`src/rtl/exp_request_ctrl.sv`:
```
// Requester side of the CP0 exception interface: synchronises raw interrupt
// lines, latches edge events (or follows levels), applies the global and
// per-source block bits, and presents one prioritised one-hot request at a time.
//
// state   | meaning
// IDLE    | no request outstanding; waiting for an eligible pending source
// REQ     | ExpSrc driven for the latched cause; waiting for has_exp
// SERVICE | handler running; ExpSrc low until is_eret
module exp_request_ctrl #(
  parameter int                NSRC      = 3,
  parameter logic [NSRC-1:0]   EDGE_MASK = {NSRC{1'b1}},
  parameter int                CAUSE_W   = 2
) (
  input  logic               clk,
  input  logic               clr,
  input  logic [NSRC-1:0]    irq_in,
  input  logic               exp_block,
  input  logic [NSRC-1:0]    src_mask,
  input  logic               has_exp,
  input  logic               is_eret,
  output logic [NSRC-1:0]    ExpSrc,
  output logic [CAUSE_W-1:0] cause,
  output logic               in_service,
  output logic [NSRC-1:0]    pending,
  output logic [NSRC-1:0]    overrun
);

  typedef enum logic [1:0] {IDLE, REQ, SERVICE} state_t;

  localparam logic [NSRC-1:0] ONE = NSRC'(1);

  state_t             state, state_nxt;
  logic [CAUSE_W-1:0] cause_nxt;
  logic [NSRC-1:0]    sync1, sync2, sync3;
  logic [NSRC-1:0]    edge_set, ack_clr, elig, cause_hot;
  logic [NSRC-1:0]    pending_nxt, overrun_nxt;
  logic [CAUSE_W-1:0] win_idx;
  logic               win_any;

  // Two-flop synchroniser plus a third flop for rising-edge detection
  always_ff @(posedge clk or posedge clr) begin
    if (clr) begin
      sync1 <= '0;
      sync2 <= '0;
      sync3 <= '0;
    end else begin
      sync1 <= irq_in;
      sync2 <= sync1;
      sync3 <= sync2;
    end
  end

  assign cause_hot = ONE << cause;
  assign edge_set  = sync2 & ~sync3 & EDGE_MASK;
  // Acceptance clears only the winner, and only for edge sources
  assign ack_clr   = (state == REQ && has_exp) ? (cause_hot & EDGE_MASK) : '0;

  // Pending/overrun update: a same-cycle set beats the acceptance clear and
  // is not counted as an overrun, since the old event is being consumed
  always_comb begin
    pending_nxt = (((pending & ~ack_clr) | edge_set) & EDGE_MASK) | (sync2 & ~EDGE_MASK);
    overrun_nxt = overrun | (edge_set & pending & ~ack_clr);
  end

  // Pending and sticky overrun registers
  always_ff @(posedge clk or posedge clr) begin
    if (clr) begin
      pending <= '0;
      overrun <= '0;
    end else begin
      pending <= pending_nxt;
      overrun <= overrun_nxt;
    end
  end

  assign elig = exp_block ? '0 : (pending & ~src_mask);

  // Fixed priority: lowest eligible index wins
  always_comb begin
    win_idx = '0;
    win_any = 1'b0;
    for (int i = NSRC - 1; i >= 0; i--) begin
      if (elig[i]) begin
        win_idx = CAUSE_W'(i);
        win_any = 1'b1;
      end
    end
  end

  // State and cause registers
  always_ff @(posedge clk or posedge clr) begin
    if (clr) begin
      state <= IDLE;
      cause <= '0;
    end else begin
      state <= state_nxt;
      cause <= cause_nxt;
    end
  end

  // Next-state logic; cause is only re-latched on IDLE->REQ
  always_comb begin
    state_nxt = state;
    cause_nxt = cause;
    case (state)
      IDLE: begin
        if (win_any) begin
          cause_nxt = win_idx;
          state_nxt = REQ;
        end
      end
      REQ: begin
        if (has_exp)
          state_nxt = SERVICE;
        else if ((elig & cause_hot) == '0)
          state_nxt = IDLE;
      end
      SERVICE: begin
        if (is_eret)
          state_nxt = IDLE;
      end
      default: state_nxt = IDLE;
    endcase
  end

  // Request is decoded straight from state so reset drops it immediately
  assign ExpSrc     = (state == REQ) ? cause_hot : '0;
  assign in_service = (state == SERVICE);

endmodule

```
`config.mk`:
```
export PLATFORM = asap7
export DESIGN_NAME = exp_request_ctrl
export DESIGN_NICKNAME = d
export VERILOG_FILES = /design/src/rtl/exp_request_ctrl.sv
export SDC_FILE = /design/constraint.sdc
export NUM_CORES = 1
export LEC_CHECK = 0
export ABC_AREA = 1
export BUFFER_PORTS_ARGS = -buffer_cell BUFx2_ASAP7_75t_R
export CORE_UTILIZATION = 50
export CORNER = WC
export CTS_BUF_LIST = BUFx16f_ASAP7_75t_R
export DETAILED_ROUTE_END_ITERATION = 7
export PLACE_DENSITY_LB_ADDON = 0.15
export SLEW_MARGIN = 10
export SYNTH_ARGS = -nofsm -noshare
export SYNTH_HDL_FRONTEND = slang
export SYNTH_SLANG_ARGS = --single-unit
```
`constraint.sdc`:
```
# times in ps, capacitances in fF
create_clock -name clk -period 470 [get_ports clk]
set_input_delay 23.5 -clock clk [delete_from_list [all_inputs] [get_ports clk]]
set_output_delay 23.5 -clock clk [all_outputs]
set_load 2 [all_outputs]
```
==> impl_summary.txt, run 1 <==
----------------------------------------------------
[Min path]
  HP Class ... in -> reg

[Detailed routing]
  Residual antenna-violating net count after detailed routing ... 0
  Routed wire length ... 206 microns
  Number of detailed-routing iterations run before antenna repair ... 1
  Via total after detailed routing ... 847
  Detailed Route Iter0 Violations ... 0
  Via/cell ratio ... roughly 5
  DRC ... 0
  Wirelength per Cell ... 1.21 microns

[STA]
  Final critical path time including I/O delays and setup ... 313 ps
  Number of endpoints with negative hold slack in the final report ... 0
  Final setup violation count ... 0
  Slew headroom ... 0.244
  Fmax ... between 3000 and 4000 MHz
  TNS Setup ... 0 ps
  Skew final ... about 2.4 ps
  Number of max-slew violations in the final report ... 0
  Least-Margin Pin Slew ... approximately 240 ps
  Unrepaired setup endpoints after global routing ... false
  Final worst-path cycle share ... 0.666

[Synthesis]
  Yosys reg bits ... 19
  Number of different library cells in the post-synthesis netlist ... 18
  Syn avg cell area ... 0.150 sq um
  Proportion of synthesized chip area in sequential cells ... 0.553
  Cell area after synthesis ... 13.0 sq um
  Count of synthesis-stage warnings from yosys ... 1
  Synthesized netlist cell count ... 87

[Cells and area]
  Most common library cell in the layout ignoring fill and taps ... BUFx2_ASAP7_75t_R
  Total area of sequential cells ... ~7.2 sq um
  Relative area change from synthesis to final layout ... 35.9%
  Multi-input logic area ... 4.62 sq um
  Top library cells by usage in the layout, fill and taps aside ... BUFx2_ASAP7_75t_R, DFFASRHQNx1_ASAP7_75t_R, TIEHIx1_ASAP7_75t_R
  Final-stage net count ... 146
  Number of fillers in the final layout ... 134
  Final design area excluding fillers ... 17.7 sq um
  Antenna diodes ... 0
  Fraction of layout cells with a size suffix above 1 ... 0.351

[Pwr]
  Psw ... 0.0526 mW
  Leak Pwr ... 173 nW
  IR Drop Worst-Case VDD ... 4.63 mV
  Clk network pwr share ... 0.319
  Register share of total power ... 0.325
  Internal Power ... between 0.1 and 0.15 mW
  Total power divided by cell area ... 8700 mW/mm^2
  Fraction of power spent switching nets ... 0.342
  Part of the power in combinational logic ... 0.356

[Worst setup path]
  Crit Path Max Fanout ... 4
  Cell family with most CP delay ... flip-flops
  Worst Path Required ... between 400 and 500 ps
  Maximum single-stage delay on the critical path ... between 100 and 150 ps
  Buffers plus inverters on the worst setup path ... 1
  Category of the worst setup path launch point ... flop
  Sort of element at the end of the critical path ... output port
  Cell with the largest stage delay on the worst path ... DFFASRHQNx1_ASAP7_75t_R
  Cell-by-cell listing of the critical path ... AND2x2, AND2x2, BUFx2
  Type of the worst setup path ... reg -> out
  Most frequent cell on the critical path ... AND2x2_ASAP7_75t_R
  Arrival time of the worst setup path ... 290 ps

[Clock network]
  Num Clock Sinks ... 19
  Number of buffers created by CTS ... 3
  Root buffer selected by CTS ... BUFx16f_ASAP7_75t_R
  Number of buffers on the longest clock path ... 2
  Post-CTS setup repair buffer count ... 0
  H-tree level count ... 1
  CTS tree ... built
  Worst skew pair latency ... 50 ps
  Quantity of gates resized following cts ... 0
  Count of hold buffers inserted by post-cts repair ... 3
  Clock-pin slew on the worst setup and hold paths ... 14 ps

[Global routing]
  Grt ovf ... 0
  Vias in the first global route ... slightly below 800
  Wire length of the first global-routing pass ... 335 microns
  Maximum number of pins on one net before global-route repair ... 20
  Tot GR Track Use ... 0.0548

[Job]
  MaxCap Viol Count ... 0

[Die]
  Number of placed I/O pins ... 23
  Full die area ... just over 50 sq um
  Area of the core region ... approximately 25 sq um
  DIE HEIGHT ... 7.10 microns
  Die X ... 7.10 microns
  Starting density of the core ... 0.528
  Row Count ... 18

[Placed design]
  Standard cell area after detailed placement ... 16.5 sq um
  GP Congestion ... ~0.48
  Number of input and output port buffers inserted ... 22
  HPWL Detailed ... approximately 160 microns

[Run status]
  Run status ... complete, no violations

----------------------------------------------------
registers in the layout (all words and copies together) (netlist names):
register and count:
cause 2, sync3 3, sync2 3, state 2, overrun 3, sync1 3, pending 3
power by group through the flow:
stage	sequential, mW	combinational [mW]	clock (mW)
CTS	0.0501	0.0553	0.0492
global placement	0.0503	0.0541	0
floorplan	0.0498	0.0423	0
global route	0.0505	0.0578	0.0508
finish	0.0501	0.0548	0.0490
detailed placement	0.0505	0.0545	0
layout make-up:
cell class,count,area share
clock inverter,1,0.00329
sequential,19,0.407
tap,36,0.0593
tie,19,0.0470
multi-input combinational,45,0.261
clock buffer,3,0.0544
inverter,22,0.0651
timing repair buffer,25,0.103
metrics by stage:
step | hold slack, ps | utilization | cells | worst slack (ps) | power [mW]
detailed placement | 30.4 | 0.667 | 163 | 186 | 0.105
finish | 1.97 | 0.717 | 170 | 157 | 0.154
global placement | 30.2 | 0.667 | 163 | 189 | 0.104
global route | 0.938 | 0.717 | 170 | 152 | 0.159
floorplan | 4.64 | - | 105 | 193 | 0.0921
CTS | 1.68 | 0.717 | 170 | 156 | 0.155
synthesized netlist by cell type:
cell	count	area [sq um]
OA21x2_ASAP7_75t_R	1	0.102
TIEHIx1_ASAP7_75t_R	1	0.0437
NOR3x1_ASAP7_75t_R	2	0.321
OAI21x1_ASAP7_75t_R	7	0.816
AND3x1_ASAP7_75t_R	3	0.262
AND2x2_ASAP7_75t_R	6	0.525
NAND2x1_ASAP7_75t_R	11	0.962
NOR2x1_ASAP7_75t_R	5	0.437
NOR2x2_ASAP7_75t_R	1	0.146
NAND2x2_ASAP7_75t_R	2	0.292
INVx3_ASAP7_75t_R	1	0.0729
AND2x4_ASAP7_75t_R	2	0.292
INVx2_ASAP7_75t_R	4	0.233
AOI21x1_ASAP7_75t_R	1	0.117
INVx1_ASAP7_75t_R	16	0.700
DFFASRHQNx1_ASAP7_75t_R	19	7.20
AO21x1_ASAP7_75t_R	4	0.350
INVx8_ASAP7_75t_R	1	0.146
cells by family after synthesis:
group | count (synthesis) | share of synthesized area
flip-flops | 19 | 0.553
AND/OR/NAND/NOR | 32 | 0.249
buffers and inverters | 22 | 0.0885
other | 1 | 0.00336
AO/OA/AOI/OAI | 13 | 0.106
per-layer routing:
metal | GRT usage | wire, microns | vias up
M3 | 0.112 | 105 | 40
M4 | 0.0242 | 14 | 15
M5 | 0.0290 | 9 | 0
M7 | 0 | 0 | -
M2 | 0.104 | 77 | 461
M6 | 0 | 0 | 0
M1 | - | - | 331
worst paths after layout:
kind	depth (start not counted)	from	to	slack, ps
min	2	irq_in[2]	sync1[2]$_DFF_PP0_	2
max in group asynchronous	2	clr	pending[2]$_DFF_PP0_	389
min in group asynchronous	2	clr	overrun[0]$_DFF_PP0_	40
min reg2reg	1	sync1[2]$_DFF_PP0_	sync2[2]$_DFF_PP0_	69
max	3	cause[0]$_DFFE_PP0P_	ExpSrc[0]	157
max reg2reg	6	state[1]$_DFFE_PP0P_	state[0]$_DFFE_PP0P_	185
(Power assumes the default switching activity.)
==> run 2, diff against run 1 <==
- CORE_UTILIZATION: 50 -> 48
- clock period: 470 -> 275 ps (I/O delays scaled with it)
==> impl_summary.txt, run 2 (synthesized netlist as in run 1, its figures left out) <==
----------------------------------------------------
[Run status]
  Run status ... finished, violations left
  Violations in the final reports ... negative setup slack

[Detailed routing]
  M3 wire length ... 115 microns
  Via total after detailed routing ... 891
  Detailed Route Iter0 Violations ... 14
  DRC ... 0
  M4 WL post-DR ... 17 microns
  Via/cell ratio ... 4.87
  Routed wire length ... around 220 microns
  Number of detailed-routing iterations run before antenna repair ... 3
  Residual antenna-violating net count after detailed routing ... 0
  DRT M2 WL ... 80 microns
  Wirelength per Cell ... 1.21 microns

[Worst setup path]
  Sort of element at the end of the critical path ... output port
  Crit Path Max Fanout ... 4
  Worst Path Required ... 261 ps
  Type of the worst setup path ... reg -> out
  Category of the worst setup path launch point ... flop
  Arrival time of the worst setup path ... 274 ps

[Cells and area]
  Number of cells in the finished layout apart from fillers ... 183
  Most common library cell in the layout ignoring fill and taps ... BUFx2_ASAP7_75t_R
  Fraction of layout cells with a size suffix above 1 ... 0.435
  Number of fillers in the final layout ... 126
  Post-layout util ... 0.789
  Relative area change from synthesis to final layout ... 51.1%
  Antenna diodes ... 0
  Final-stage net count ... 159
  Top library cells by usage in the layout, fill and taps aside ... BUFx2_ASAP7_75t_R, DFFASRHQNx1_ASAP7_75t_R, TIEHIx1_ASAP7_75t_R

[Placed design]
  Number of input and output port buffers inserted ... 22
  GP Congestion ... 0.467
  Placed Cells incl. Taps ... 168
  HPWL Detailed ... between 150 and 200 microns

[Job]
  MaxCap Viol Count ... 0

[Global routing]
  Maximum number of pins on one net before global-route repair ... 20
  Tot GR Track Use ... 0.0610
  Wire length of the first global-routing pass ... 391 microns
  Vias in the first global route ... 949
  Grt ovf ... 0

[Die]
  Area of the core region ... 24.9 sq um
  DIE HEIGHT ... 7.21 microns
  Full die area ... slightly above 50 sq um
  Die X ... 7.21 microns
  Number of placed I/O pins ... 23
  Row Count ... 18
  Starting density of the core ... 0.522

[Pwr]
  Fraction of power spent switching nets ... 0.333
  Clk network pwr share ... 0.275
  Psw ... 0.102 mW
  IR Drop Worst-Case VDD ... 8.99 mV
  Register share of total power ... 0.274
  Total power divided by cell area ... approximately 16000 mW/mm^2
  Internal Power ... 0.203 mW
  Part of the power in combinational logic ... 0.451
  Leak Pwr ... 224 nW

[Clock network]
  Number of buffers created by CTS ... 3
  H-tree level count ... 1
  CTS tree ... built
  Number of buffers on the longest clock path ... 2
  Root buffer selected by CTS ... BUFx16f_ASAP7_75t_R
  Worst skew pair latency ... just under 50 ps
  Clock-pin slew on the worst setup and hold paths ... 14 ps
  Num Clock Sinks ... 19

[STA]
  Least-Margin Pin Slew ... roughly 240 ps
  Skew final ... 2.07 ps
  Worst setup slack after layout ... -12.9 ps
  Final critical path time including I/O delays and setup ... 288 ps
  Unrepaired setup endpoints after global routing ... true
  Final setup violation count ... 5
  Number of endpoints with negative hold slack in the final report ... 0
  Fmax ... roughly 3500 MHz
  Slew headroom ... 0.244
  Number of max-slew violations in the final report ... 0
  Final worst-path cycle share ... 1.05

[Min path]
  HP Class ... in -> reg

----------------------------------------------------
run 2: changes by cell type in the layout (fill, tap and decap cells not counted), sizes merged:
cell,change
BUF,+13
run 2: final cells by class:
class,count,area (sq um),share of cell area
Sequential cell,19,7.20,0.366
Multi-Input combinational cell,45,4.99,0.254
Timing Repair Buffer,38,3.43,0.174
Inverter,22,1.15,0.0586
Tap cell,36,1.05,0.0534
Clock buffer,3,0.962,0.0489
Tie cell,19,0.831,0.0423
Clock inverter,1,0.0583,0.00297
run 2: per-layer routing:
metal / vias to the layer above / global-route usage / share of wire
M3: 45 / 0.135 / 0.52
M6: 0 / 0 / 0
M5: 0 / 0.0260 / 0.036
M2: 478 / 0.111 / 0.36
M7: - / 0 / 0
M1: 356 / - / -
M4: 12 / 0.0262 / 0.077
run 2: worst max-delay path, cell delays in order (launching register included):
cell and delay [ps]:
DFFASRHQNx1_ASAP7_75t_R 114, AND2x2_ASAP7_75t_R 54, AND2x4_ASAP7_75t_R 31, BUFx6f_ASAP7_75t_R 25
run 2: repair_timing:
item | 4_1_cts | 5_1_grt
endpoints found under the hold margin | 3 | 0
setup endpoints to repair | 4 | 9
gates resized for setup | 13 | 9
setup buffers | 3 | 2
cloned | 0 | 0
pin swaps | 7 | 5
hold buffers | 6 | 0
run 2: final timing paths:
path | slack [ps] | to | cells past startpoint | from
setup / recovery | -13 | ExpSrc[0] | 3 | cause[0]$_DFFE_PP0P_
hold / removal | 2 | state[1]$_DFFE_PP0P_ | 3 | is_eret
setup reg to reg | -7 | state[0]$_DFFE_PP0P_ | 5 | pending[1]$_DFF_PP0_
hold reg to reg | 68 | sync2[2]$_DFF_PP0_ | 1 | sync1[2]$_DFF_PP0_
max in group asynchronous | 204 | pending[2]$_DFF_PP0_ | 2 | clr
min in group asynchronous | 30 | pending[0]$_DFF_PP0_ | 2 | clr
run 2: power groups by stage:
stage / Combinational, mW / Sequential [mW] / Clock, mW
global placement: 0.104 / 0.0844 / 0
detailed placement: 0.105 / 0.0846 / 0
CTS: 0.125 / 0.0838 / 0.0847
finish: 0.138 / 0.0836 / 0.0840
global route: 0.144 / 0.0846 / 0.0870
floorplan: 0.0723 / 0.0850 / 0
run 2: per-stage QoR:
step | setup TNS (ps) | cell area (sq um) | worst slack, ps | total power, mW | hold slack (ps)
final | -40.6 | 19.7 | -12.9 | 0.305 | 2.13
after global placement | -2.12 | 16.9 | -2.12 | 0.188 | 20.5
after detailed placement | -8.59 | 16.9 | -8.59 | 0.190 | 20.6
after global routing | -78.3 | 19.7 | -18.5 | 0.315 | 3.30
after CTS | -47.8 | 19.2 | -14.3 | 0.294 | 1.80
after floorplan | -2.45 | 13.8 | -2.45 | 0.157 | -5.11
==> run 3, diff against run 2 <==
- MAX_ROUTING_LAYER: unset -> M5
==> impl_summary.txt, run 3 (synthesized netlist as in run 1, its figures left out) <==
----------------------------------------------------
[Pwr]
  Psw ... a little over 0.1 mW
  Clk network pwr share ... 0.282
  Total power divided by cell area ... approximately 15000 mW/mm^2
  Part of the power in combinational logic ... 0.439
  Register share of total power ... 0.279
  Leak Pwr ... 219 nW
  Fraction of power spent switching nets ... 0.339
  IR Drop Worst-Case VDD ... 8.08 mV
  Internal Power ... 0.197 mW

[STA]
  Skew final ... 1.69 ps
  Fmax ... approximately 3500 MHz
  Number of max-slew violations in the final report ... 0
  Final worst-path cycle share ... 1.05
  Final critical path time including I/O delays and setup ... 288 ps
  Worst setup slack after layout ... -13.0 ps
  Number of endpoints with negative hold slack in the final report ... 0
  Worst slack on hold paths ... just under 5 ps
  Final setup violation count ... 4
  Unrepaired setup endpoints after global routing ... true
  Least-Margin Pin Slew ... 241 ps
  Slew headroom ... 0.248

[Min path]
  Count of cells along the worst hold path ... 3
  Launch point of the worst hold path ... is_eret
  HP Class ... in -> reg
  Hold Path End ... state[1]$_DFFE_PP0P_

[Worst setup path]
  Maximum single-stage delay on the critical path ... 114 ps
  Sort of element at the end of the critical path ... output port
  Reg-to-reg slack, setup ... -8 ps
  R2R cell count ... 6
  Critical register-to-register path endpoint ... state[0]$_DFFE_PP0P_
  Category of the worst setup path launch point ... flop
  Cell-by-cell listing of the critical path ... AND2x2, AND2x4, BUFx6f
  Cell family with most CP delay ... flip-flops
  Buffers plus inverters on the worst setup path ... 1
  Cell with the largest stage delay on the worst path ... DFFASRHQNx1_ASAP7_75t_R
  R2r startpoint ... pending[1]$_DFF_PP0_
  Worst Path Required ... around 260 ps
  Crit Path Max Fanout ... 4
  Type of the worst setup path ... reg -> out
  Arrival time of the worst setup path ... 274 ps

[Placed design]
  GP Congestion ... 0.514
  HPWL Detailed ... 170 microns
  Standard cell area after detailed placement ... between 15 and 20 sq um
  Number of input and output port buffers inserted ... 22
  Placed Cells incl. Taps ... around 170

[Detailed routing]
  Wirelength per Cell ... 1.24 microns
  Residual antenna-violating net count after detailed routing ... 0
  Routed wire length ... 226 microns
  Via/cell ratio ... 4.90
  Number of detailed-routing iterations run before antenna repair ... 2
  DRT M2 WL ... between 80 and 90 microns
  M3 wire length ... about 110 microns
  Detailed Route Iter0 Violations ... 5
  Via total after detailed routing ... 891
  M4 WL post-DR ... 18 microns
  DRC ... 0

[Cells and area]
  Final design area excluding fillers ... 19.5 sq um
  Antenna diodes ... 0
  Most common library cell in the layout ignoring fill and taps ... BUFx2_ASAP7_75t_R
  Top library cells by usage in the layout, fill and taps aside ... BUFx2_ASAP7_75t_R, DFFASRHQNx1_ASAP7_75t_R, TIEHIx1_ASAP7_75t_R
  Final-stage net count ... 158
  Fraction of layout cells with a size suffix above 1 ... 0.432
  Number of cells in the finished layout apart from fillers ... around 180
  Relative area change from synthesis to final layout ... 49.7%

[Run status]
  Run status ... finished, violations left
  Violations in the final reports ... negative setup slack

[Global routing]
  Wire length of the first global-routing pass ... roughly 390 microns
  Grt ovf ... 0
  Tot GR Track Use ... 0.0805
  Vias in the first global route ... 925
  Maximum number of pins on one net before global-route repair ... 20

[Job]
  MaxCap Viol Count ... 0

[Die]
  Number of placed I/O pins ... 23
  Area of the core region ... approximately 25 sq um
  DIE HEIGHT ... 7.21 microns
  Die X ... 7.21 microns
  Starting density of the core ... 0.522
  Full die area ... 52.0 sq um
  Row Count ... 18

[Clock network]
  Number of buffers on the longest clock path ... 2
  Num Clock Sinks ... 19
  CTS tree ... built
  Clock-pin slew on the worst setup and hold paths ... 14 ps
  Root buffer selected by CTS ... BUFx16f_ASAP7_75t_R
  H-tree level count ... 1
  Worst skew pair latency ... 50 ps
  Number of buffers created by CTS ... 3

----------------------------------------------------
## run 3: cell types whose count changed in the layout (fill, tap and decap cells not counted)
cell,before,now
AND2x2_ASAP7_75t_R,3,2
BUFx6f_ASAP7_75t_R,8,6
BUFx3_ASAP7_75t_R,2,1
AND2x4_ASAP7_75t_R,5,6
BUFx2_ASAP7_75t_R,27,29
## run 3: power by group through the flow
stage	Sequential, mW	Clock, mW	Combinational, mW
final	0.0835	0.0842	0.131
after global routing	0.0843	0.0873	0.137
after CTS	0.0836	0.0846	0.126
after detailed placement	0.0846	0	0.105
after global placement	0.0844	0	0.104
after floorplan	0.0850	0	0.0723
## run 3: through the flow
stage	TNS, ps	power [mW]	utilization	worst slack [ps]
3_3_place_gp	-2.19	0.188	0.678	-2.19
3_5_place_dp	-8.12	0.190	0.678	-8.12
2_1_floorplan	-2.45	0.157	-	-2.45
5_1_grt	-79.9	0.309	0.782	-18.8
6_report	-44.9	0.299	0.782	-13.0
4_1_cts	-43.9	0.294	0.773	-13.7
## run 3: repair_timing
item / CTS / global route
endpoints found under the hold margin: 3 / 0
pin swaps: 8 / 3
resized for setup: 14 / 4
setup buffers: 3 / 1
hold buffers: 6 / 0
endpoints found under the setup margin: 5 / 12
## run 3: metal layers
layer | track usage | share of wire | vias up
M6 | - | 0 | 0
M2 | 0.121 | 0.36 | 469
M3 | 0.127 | 0.50 | 55
M1 | - | - | 354
M7 | - | 0 | -
M5 | 0.0335 | 0.044 | 0
M4 | 0.0221 | 0.080 | 13
## run 3: tightest hold or removal path: cells and delay by family
kind | cells | cell delay (ps)
buf+inv | 2 | 30
compound gates | 1 | 31
## run 3: worst max-delay path by stage
| stage | endpoint | startpoint | cells past startpoint | slack [ps] |
|---|---|---|---|---|
| CTS | ExpSrc[0] | cause[0]$_DFFE_PP0P_ | 3 | -14 |
| finish | ExpSrc[0] | cause[0]$_DFFE_PP0P_ | 3 | -13 |
| global placement | state[0]$_DFFE_PP0P_ | pending[1]$_DFF_PP0_ | 6 | -2 |
| detailed placement | state[0]$_DFFE_PP0P_ | pending[1]$_DFF_PP0_ | 6 | -8 |
| global route | ExpSrc[0] | state[1]$_DFFE_PP0P_ | 4 | -19 |
| floorplan | state[0]$_DFFE_PP0P_ | pending[1]$_DFF_PP0_ | 6 | -2 |
## run 3: cell type report
| cell class | instances | area (sq um) |
|---|---|---|
| Clock buffer | 3 | 0.962 |
| Clock inverter | 1 | 0.0583 |
| Fill cell | 130 | 5.44 |
| Inverter | 22 | 1.15 |
| Multi-Input combinational cell | 45 | 5.04 |
| Sequential cell | 19 | 7.20 |
| Tap cell | 36 | 1.05 |
| Tie cell | 19 | 0.831 |
| Timing Repair Buffer | 37 | 3.19 |
